[src/rtl/ex_mem_skid.sv]
// EX->MEM pipeline boundary with a 2-entry skid buffer (OUT + SKID) and a registered ex_ready.
// Optional forwarding outputs are enabled by defining EX_MEM_FWD_EN.
module ex_mem_skid #(
  parameter int DATA_W = 32,
  parameter int ADDR_W = 5
) (
  input  logic              clk,
  input  logic              rst,
  input  logic              flush,
  input  logic              ex_valid,
  output logic              ex_ready,
  input  logic [ADDR_W-1:0] ex_dest_addr,
  input  logic              ex_wreg,
  input  logic [DATA_W-1:0] ex_dest_data,
  output logic              mem_valid,
  input  logic              mem_ready,
  output logic [ADDR_W-1:0] mem_dest_addr,
  output logic              mem_wreg,
  output logic [DATA_W-1:0] mem_dest_data
`ifdef EX_MEM_FWD_EN
  ,
  output logic              fwd_we,
  output logic [ADDR_W-1:0] fwd_addr,
  output logic [DATA_W-1:0] fwd_data
`endif
);

  typedef enum logic [1:0] {S_EMPTY, S_ONE, S_TWO} state_t;

  state_t            state_p1, state_nxt;
  logic              ready_p1;
  logic [ADDR_W-1:0] out_addr_p1, skid_addr_p2;
  logic              out_wreg_p1, skid_wreg_p2;
  logic [DATA_W-1:0] out_data_p1, skid_data_p2;
  logic              in_xfer, out_xfer;
  logic              ld_out, ld_skid, shift;

  always_comb begin
    state_nxt = state_p1;
    ld_out    = 1'b0;
    ld_skid   = 1'b0;
    shift     = 1'b0;
    in_xfer   = ex_valid && ready_p1;
    out_xfer  = (state_p1 != S_EMPTY) && mem_ready;
    case (state_p1)
      S_EMPTY: begin
        if (in_xfer) begin
          state_nxt = S_ONE;
          ld_out    = 1'b1;
        end
      end
      S_ONE: begin
        // Simultaneous in/out reloads OUT directly so streaming never bubbles.
        if (in_xfer && out_xfer) begin
          ld_out = 1'b1;
        end else if (in_xfer) begin
          state_nxt = S_TWO;
          ld_skid   = 1'b1;
        end else if (out_xfer) begin
          state_nxt = S_EMPTY;
        end
      end
      S_TWO: begin
        if (out_xfer) begin
          state_nxt = S_ONE;
          shift     = 1'b1;
        end
      end
      default: state_nxt = S_EMPTY;
    endcase
  end

  // Stage boundary: OUT (p1) and SKID (p2) registers
  always_ff @(posedge clk) begin
    if (rst || flush) begin
      state_p1     <= S_EMPTY;
      ready_p1     <= 1'b1;
      out_addr_p1  <= '0;
      out_wreg_p1  <= 1'b0;
      out_data_p1  <= '0;
      skid_addr_p2 <= '0;
      skid_wreg_p2 <= 1'b0;
      skid_data_p2 <= '0;
    end else begin
      state_p1 <= state_nxt;
      ready_p1 <= (state_nxt != S_TWO);
      if (ld_out) begin
        out_addr_p1 <= ex_dest_addr;
        out_wreg_p1 <= ex_wreg;
        out_data_p1 <= ex_dest_data;
      end else if (shift) begin
        out_addr_p1 <= skid_addr_p2;
        out_wreg_p1 <= skid_wreg_p2;
        out_data_p1 <= skid_data_p2;
      end
      if (ld_skid) begin
        skid_addr_p2 <= ex_dest_addr;
        skid_wreg_p2 <= ex_wreg;
        skid_data_p2 <= ex_dest_data;
      end else if (shift) begin
        skid_addr_p2 <= '0;
        skid_wreg_p2 <= 1'b0;
        skid_data_p2 <= '0;
      end
    end
  end

  assign ex_ready      = ready_p1;
  assign mem_valid     = (state_p1 != S_EMPTY);
  assign mem_dest_addr = out_addr_p1;
  assign mem_wreg      = out_wreg_p1 && mem_valid;
  assign mem_dest_data = out_data_p1;

`ifdef EX_MEM_FWD_EN
  assign fwd_we   = out_wreg_p1 && mem_valid;
  assign fwd_addr = out_addr_p1;
  assign fwd_data = out_data_p1;
`endif

endmodule

[config.mk]
export PLATFORM = asap7
export DESIGN_NAME = ex_mem_skid
export DESIGN_NICKNAME = d
export VERILOG_FILES = /design/src/rtl/ex_mem_skid.sv
export SDC_FILE = /design/constraint.sdc
export NUM_CORES = 1
export LEC_CHECK = 0
export ABC_AREA = 1
export BUFFER_PORTS_ARGS = -buffer_cell BUFx4_ASAP7_75t_R
export CORE_ASPECT_RATIO = 1.4
export CORE_MARGIN = 1
export CORE_UTILIZATION = 25
export CORNER = BC
export DETAILED_ROUTE_END_ITERATION = 10
export GPL_TIMING_DRIVEN = 0
export PLACE_DENSITY_LB_ADDON = 0.2
export REMOVE_ABC_BUFFERS = 1
export SLEW_MARGIN = 20
export SYNTH_ARGS = -nofsm -noshare
export SYNTH_HDL_FRONTEND = slang
export SYNTH_SLANG_ARGS = --single-unit
[constraint.sdc]
# times in ps, capacitances in fF
create_clock -name clk -period 345 [get_ports clk]
set_input_delay 17.25 -clock clk [delete_from_list [all_inputs] [get_ports clk]]
set_output_delay 17.25 -clock clk [all_outputs]
set_load 0.5 [all_outputs]
==> reports/results.txt, run 1 <==
The M3 layer usage reported by global route was 0.112; the average cell area after synthesis was 0.121 µm². The global-route total usage across every layer was 0.0548. Cell internal power was estimated by the tool at 521 µW. The standard cell core area was 265 µm²; the number of violations reported at the end of detailed-routing iteration 0 was 42. Share of power burned in registers: 0.498. The signal on the critical path passes through INVx2 > NAND2x2 > NOR2x2 > INVx2 > NAND3x1 > AOI21x1. The latest clock arrival within the worst-skew pair is 49 ps, and the max-slew violation count is 0.

The overall routed net length came out at 1440 µm. Setup repair after global routing left no endpoint under its margin. Clock-pin slew was measured on the worst setup and hold paths at 17 ps. Clock skew on the completed layout was measured at 3.06 ps. The tools report the count of nets after finishing as 747. The min-delay analysis places its worst path in the category in -> reg. The kind of critical path is reg -> reg. Among all stages on the critical path, the largest delay is contributed by INVx2. For this design the top-level I/O count stands at 83.

The longest clock path from root to sink contains 2 buffers. In this run the critical register-to-register path is launched from state_p1[1]. The run finished with clean final reports.

The floorplan step defined a die boundary enclosing 341 µm². The switching share of power is 0.269. The logs give 0 for the total DRC errors in the routed layout and 3160 MHz for the peak clock frequency supported by timing.

The share of Yosys cell area claimed by the top area cell type came out at 0.341. The die height works out to 21.5 µm. The count of nets left with antenna violations once routing finished came out at 0.

The headroom to the max-slew limit is 0.350, and the utilization of the core after routing is 0.330. The run gives 9 as the clock buffer count from CTS. Sorting the synthesized cells by area gives the leading types as DFFHQNx1, AOI21x1, NAND2x1. The tools report the root buffer cell as BUFx4. The ratio of final minimum period to clock period is 0.917. The filler cell count in the final layout is 1321. For the power dissipated by switching net loads, the log shows 191 µW. Starting density of the core: 0.255. The run gives 79 as the number of clock sinks seen by CTS. For the synthesized instance count, the log shows 557.

After global routing the overflow that remains totals 0. Dividing the detail-routed via count by the number of cells gives 5.39. The data arrival time at the worst-slack endpoint came out at 361 ps.

The final count of hold timing violations was 0. STA classifies the critical path endpoint as a flip-flop. TritonCTS built the clock tree. The worst ir drop on vdd is 1.96 mV, and the total power density per cell area is 8150 mW/mm². In this run the core area contains 71 standard-cell rows. The tool flagged a number of max-cap violations equal to 0. The relative area change from synthesis to final layout was 29.3%.

Once detailed placement completed, the half-perimeter wirelength came to 934 µm. The die is 15.9 µm wide. The warning count from the yosys run is 1. The post-synthesis sequential element count was 79.

Library cell with the largest summed area after synthesis: DFFHQNx1. The combinational cell fraction of total power was 0.189; the transition time at the pin with the least slew margin was 208 ps. The tools report the source of the critical timing path as state_p1[1]. The via count of the routed design came out at 4579. The run gives 4883 as the via count of the first global-routing pass. In this run the most used layer during global routing was M2.

STA puts the critical path data required time at 389 ps. Along the worst path, the maximum fanout reaches 40. Input and output buffers added on the ports amount to 82. The tools report the sequential fraction of the synthesis area as 0.341. The final-report setup violation count is 0.

The average wire length per cell after detail routing came out at 1.69 µm. The most used cell along the critical path is INVx2. The run gives 0.116 as the routing usage on M2. In this run the static leakage power is 0.0543 µW.

The first global-routing pass estimated 2320 µm of wire. After layout, the minimum clock period comes to 316 ps. For the number of levels the H-tree was split into, the log shows 3. The logs give 0.0152 for the global-route track usage on M4 and 0 for the number of antenna cells inserted. For this run, the detailed router's first-pass iteration total came to 3. The netlist uses 18 different library cells. The tools report the pin count of the biggest net entering global routing as 41. At the end of routability-driven placement, the weighted congestion stood at 0.515. The fraction of layout cells with a size suffix above 1 came out at 0.333.

For the final setup TNS, the log shows 0 ps. The critical hold path startpoint was mem_ready. The clock group share of total power was 0.313; the total standard cell area after synthesis was 67.6 µm². The delay contributed by the slowest stage of the critical path works out to 96 ps. STA classifies the critical path startpoint as a flip-flop.
-- power groups by stage --
stage | Clock [µW] | Sequential [µW] | Combinational (µW)
floorplan | 0 | 367 | 73.2
global placement | 0 | 367 | 117
detailed placement | 0 | 367 | 117
CTS | 231 | 354 | 137
global route | 239 | 354 | 143
finish | 223 | 354 | 135
-- flip-flops by register name, summed over array words and instances, names as in the netlist --
signal	flops
ex_ready	1
mem_dest_addr	5
out_wreg_p1	1
skid_addr_p2	5
mem_dest_data	32
skid_data_p2	32
state_p1	2
skid_wreg_p2	1
-- cells in the mapped netlist --
library cell and n:
INVx2 4, BUFx4f 3, NOR2x1 41, BUFx4 1, NAND3x1 40, BUFx2 20, NAND2x2 1, OA21x2 1
AOI21x1 78, NAND2x1 77, DFFHQNx1 79, BUFx3 10, OR4x1 1, NOR2x2 2, NOR3x1 38, BUFx6f 2
INVx1 120, AND2x2 39
-- layout by cell type, fill, tap and decap left out --
cell type,netlist,final
INVx2,4,4
NAND2x2,1,1
AOI21x1,78,78
OA21x2,1,1
BUFx12,0,3
BUFx16f,0,6
BUFx4,1,91
BUFx10,0,1
NAND3x2,0,2
AND2x2,39,39
BUFx2,20,84
BUFx4f,3,1
INVx1,120,119
NAND2x1,77,77
NOR2x2,2,2
OR4x1,1,1
NOR3x1,38,38
INVx3,0,1
DFFHQNx1,79,79
NOR2x1,41,42
NAND3x1,40,38
-- final cells by class --
class	instances	area [µm²]	share of cell area
multi-input combinational	319	36.3	0.416
inverter	124	5.51	0.0631
tap	142	4.14	0.0474
sequential	79	23.0	0.264
clock buffer	15	1.56	0.0179
timing repair buffer	171	16.8	0.192
-- timing repair --
action	4_1_cts	5_1_grt
gates resized for setup	0	0
setup buffers	0	0
hold buffers	79	1
setup endpoints to repair	40	0
hold endpoints to repair	40	1
-- routing by layer --
| layer | wire length [µm] | share of wire |
|---|---|---|
| M6 | 0 | 0 |
| M3 | 716 | 0.50 |
| M7 | 0 | 0 |
| M5 | 58 | 0.040 |
| M4 | 72 | 0.050 |
| M2 | 587 | 0.41 |
-- worst paths after layout --
| check | end | slack, ps | cells past startpoint |
|---|---|---|---|
| setup / recovery | skid_data_p2[22] | 29 | 6 |
| hold / removal | state_p1[0] | 11 | 4 |
| setup reg to reg | skid_data_p2[22] | 29 | 6 |
| hold reg to reg | mem_dest_data[19] | 48 | 3 |
-- critical path: cells and delay by family, from the launching register on --
family | cells | cell delay (ps)
compound gates | 1 | 10
buf+inv | 2 | 113
flops | 1 | 60
simple gates | 3 | 109
-- kinds of logic after synthesis --
| family | Yosys count | share of synthesized area |
|---|---|---|
| buf+inv | 160 | 0.127 |
| compound gates | 79 | 0.136 |
| flops | 79 | 0.341 |
| simple gates | 239 | 0.396 |
-- metrics by stage --
stage / hold WS, ps / power [µW] / setup slack, ps / instance area [µm²] / std cells
after floorplan: 22.5 / 440 / -180 / 64.5 / 521
after global placement: 41.7 / 484 / -296 / 77.0 / 745
after detailed placement: 42.0 / 484 / -26.3 / 79.9 / 754
after CTS: 0.0397 / 722 / 22.5 / 87.3 / 849
after global routing: 7.26 / 736 / 7.87 / 87.4 / 850
final: 10.6 / 712 / 28.6 / 87.4 / 850
Note: power is estimated with default switching activity, not from simulation.
==> inputs of run 2 (changes only) <==
--- a/config.mk
+++ b/config.mk
@@ -5,7 +5,6 @@
 export SDC_FILE = /design/constraint.sdc
 export NUM_CORES = 1
 export LEC_CHECK = 0
-export ABC_AREA = 1
 export BUFFER_PORTS_ARGS = -buffer_cell BUFx4_ASAP7_75t_R
 export CORE_ASPECT_RATIO = 1.4
 export CORE_MARGIN = 1
==> reports/results.txt, run 2 <==
Summing all multi-input logic gate instances after layout gives 28.4 µm². The worst path required time was 390 ps. Setup repair after global routing left no endpoint under its margin. In the layout the commonest cells are BUFx4, AOI21x1, DFFHQNx1, BUFx2. The fraction of layout cells with a size suffix above 1 works out to 0.410. The synthesized design spends more area on one cell type than any other, namely DFFHQNx1.

TritonCTS built the clock tree. The average wire length per cell after detail routing was 2.01 µm; the average via count per standard cell was 6.25. The run gives 23.1 µm² as the area taken by flip-flops and latches. The total standard cell area after synthesis was 56.6 µm²; the first-pass GRT wire length was 2150 µm. Entering global routing, the biggest net connects 46 pins.

The clock arrives with 3.39 ps of skew. The floorplan step set the die width to 14.7 µm. Among all flip-flop cells after synthesis, the most frequent one is DFFHQNx1.

The worst setup path is of the reg -> reg kind. The async set-reset flop share out of synthesis is 0. The relative area change from synthesis to final layout was 29.6%; the die height was 19.8 µm. Setup violations remaining at the end of the flow were counted as 0. The number of clock buffers added by TritonCTS is 9.

The final critical-path required period works out to 325 ps. STA classifies the critical path endpoint as a flip-flop. The library cell used most frequently in the layout, excluding fill and tap cells, is BUFx4. For the summed area of non-filler cells in the final layout, the log shows 73.4 µm². The global-route track usage on M4 was 0.0156; the maximum fanout count along the critical path was 45. Number of violations reported at the end of detailed-routing iteration 0: 56. The global-route total usage across every layer is 0.0592. For the pin with the worst max-slew slack, the measured transition is 248 ps. The worst-case IR drop observed on VDD is 2.67 mV. The max-slew violation count was 0.

The share of Yosys cell area claimed by the top area cell type works out to 0.407. The data arrival time at the worst-slack endpoint was 370 ps. The tool flagged a number of max-cap violations equal to 0.

The placement-stage cell area is 67.0 µm², and the die outline area is 291 µm². The routed layout has 4347 vias. Maximum root-to-sink buffer count: 2. At the end of routability-driven placement, the weighted congestion stood at 0.501.

For the synthesized instance count, the log shows 445. At the later pin of the worst-skew pair, clock insertion delay measures 47 ps. The M3 layer usage reported by global route was 0.129; the standard cell core area was 223 µm². The tools report the half-perimeter wire length after detailed placement as 843 µm. The most heavily used metal layer in global routing was M3. STA classifies the critical path startpoint as a flip-flop.

The average cell area after synthesis was 0.127 µm²; the routing usage on M2 was 0.121. The clock tree synthesis step divided the H-tree into 3 levels. In this run the clock root is driven by a BUFx4.

In the final design database the tool counted 605 nets. Row generation in the floorplan step produced 65 rows. Clock-pin slew was measured on the worst setup and hold paths at 20 ps. In this run the count of I/O pins placed on the die edge is 83. The number of distinct library cell variants in the gate-level netlist after synthesis was 17. The repair_antennas step left the layout with diodes totalling 0.

The run finished with clean final reports. The total DRC errors in the routed layout was 0; the post-synthesis sequential element count was 79. By count the netlist is led by AOI21x1, DFFHQNx1, INVx1, NAND2x1, OA21x2. The count of buffers added on input and output ports is 82. After detailed routing, the total wire length is 1400 µm. The tools report the final count of hold timing violations as 0. The filler cell count in the final layout was 1118; the via count of the first global-routing pass was 4418. After synthesis, the cell types taking the most area are DFFHQNx1, AOI21x1, OA21x2. The first TritonRoute pass finished after 2 iterations. Across all hold checks on the routed design, the worst slack comes to 2.82 ps. The run gives 0 as the remaining antenna violation count. The run gives 0.407 as the sequential fraction of the synthesis area.

In this run the worst hold path is classified as in -> reg. For this design the ratio of total power to cell area is 9790 mW/mm². The ratio of final minimum period to clock period came out at 0.941. In this run the static leakage power is 0.0471 µW.

The logs give 0.254 for the starting density of the core and 0 for the total grt overflow. The warning count from the yosys run was 1. Derived from the worst setup path, the maximum achievable clock frequency is 3080 MHz. The tree built by TritonCTS fans out to 79 sinks.

For the headroom to the max-slew limit, the log shows 0.224.
run 2: worst paths after layout:
kind	startpoint	cells past startpoint	end	slack [ps]
setup / recovery	state_p1[1]	3	mem_dest_data[4]	20
hold / removal	ex_dest_data[25]	4	skid_data_p2[25]	3
setup reg to reg	state_p1[1]	3	mem_dest_data[4]	20
hold reg to reg	skid_data_p2[14]	2	mem_dest_data[14]	46
run 2: area by class of cell:
cell class              instances  area share
multi-input cells             284       0.388
flip-flops and latches         79       0.314
repair buffers                147       0.196
well taps                     130      0.0517
inverters                      41      0.0246
clock buffers                  13      0.0236
clock inverters                 2     0.00199
run 2: metal layers:
layer  share of wire  up-vias  wire (µm)
M1                 -     1730          -
M2              0.39     2386        540
M3              0.52      169        730
M4             0.045       62         63
M5             0.047        0         66
M6                 0        0          0
M7                 0        -          0
run 2: worst max-delay path, stage by stage (launching register included):
cell	delay [ps]
DFFHQNx2	102
AND4x2	87
NOR2x2	64
AO21x2	36
run 2: power breakdown:
part,internal (µW),switching (µW),total [µW],leakage [µW]
Combinational,59.5,48.3,108,0.0326
Sequential,353,4.87,357,0.0130
Clock,131,122,253,0.00155
run 2: cell families after synthesis:
logic type | count (synthesis) | share of synthesized area
buf+inv | 83 | 0.0953
flops | 79 | 0.407
simple gates | 125 | 0.197
compound gates | 158 | 0.301
run 2: per-stage QoR:
step	setup WS (ps)	TNS (ps)	power, µW	std cells	util
global route	6.70	0	739	696	0.329
finish	20.3	0	718	696	0.329
detailed placement	-50.2	-1717	464	621	0.301
CTS	5.24	0	724	695	0.329
floorplan	-69.1	-4899	417	403	-
global placement	-205	-15077	460	615	0.293
run 2: what timing repair did:
item	in CTS	in global routing
hold buffers	59	0
gates cloned	0	1
setup buffers	0	0
endpoints found under the setup margin	38	37
gates resized for setup	1	1
pin swaps	0	0
hold endpoints to repair	77	0
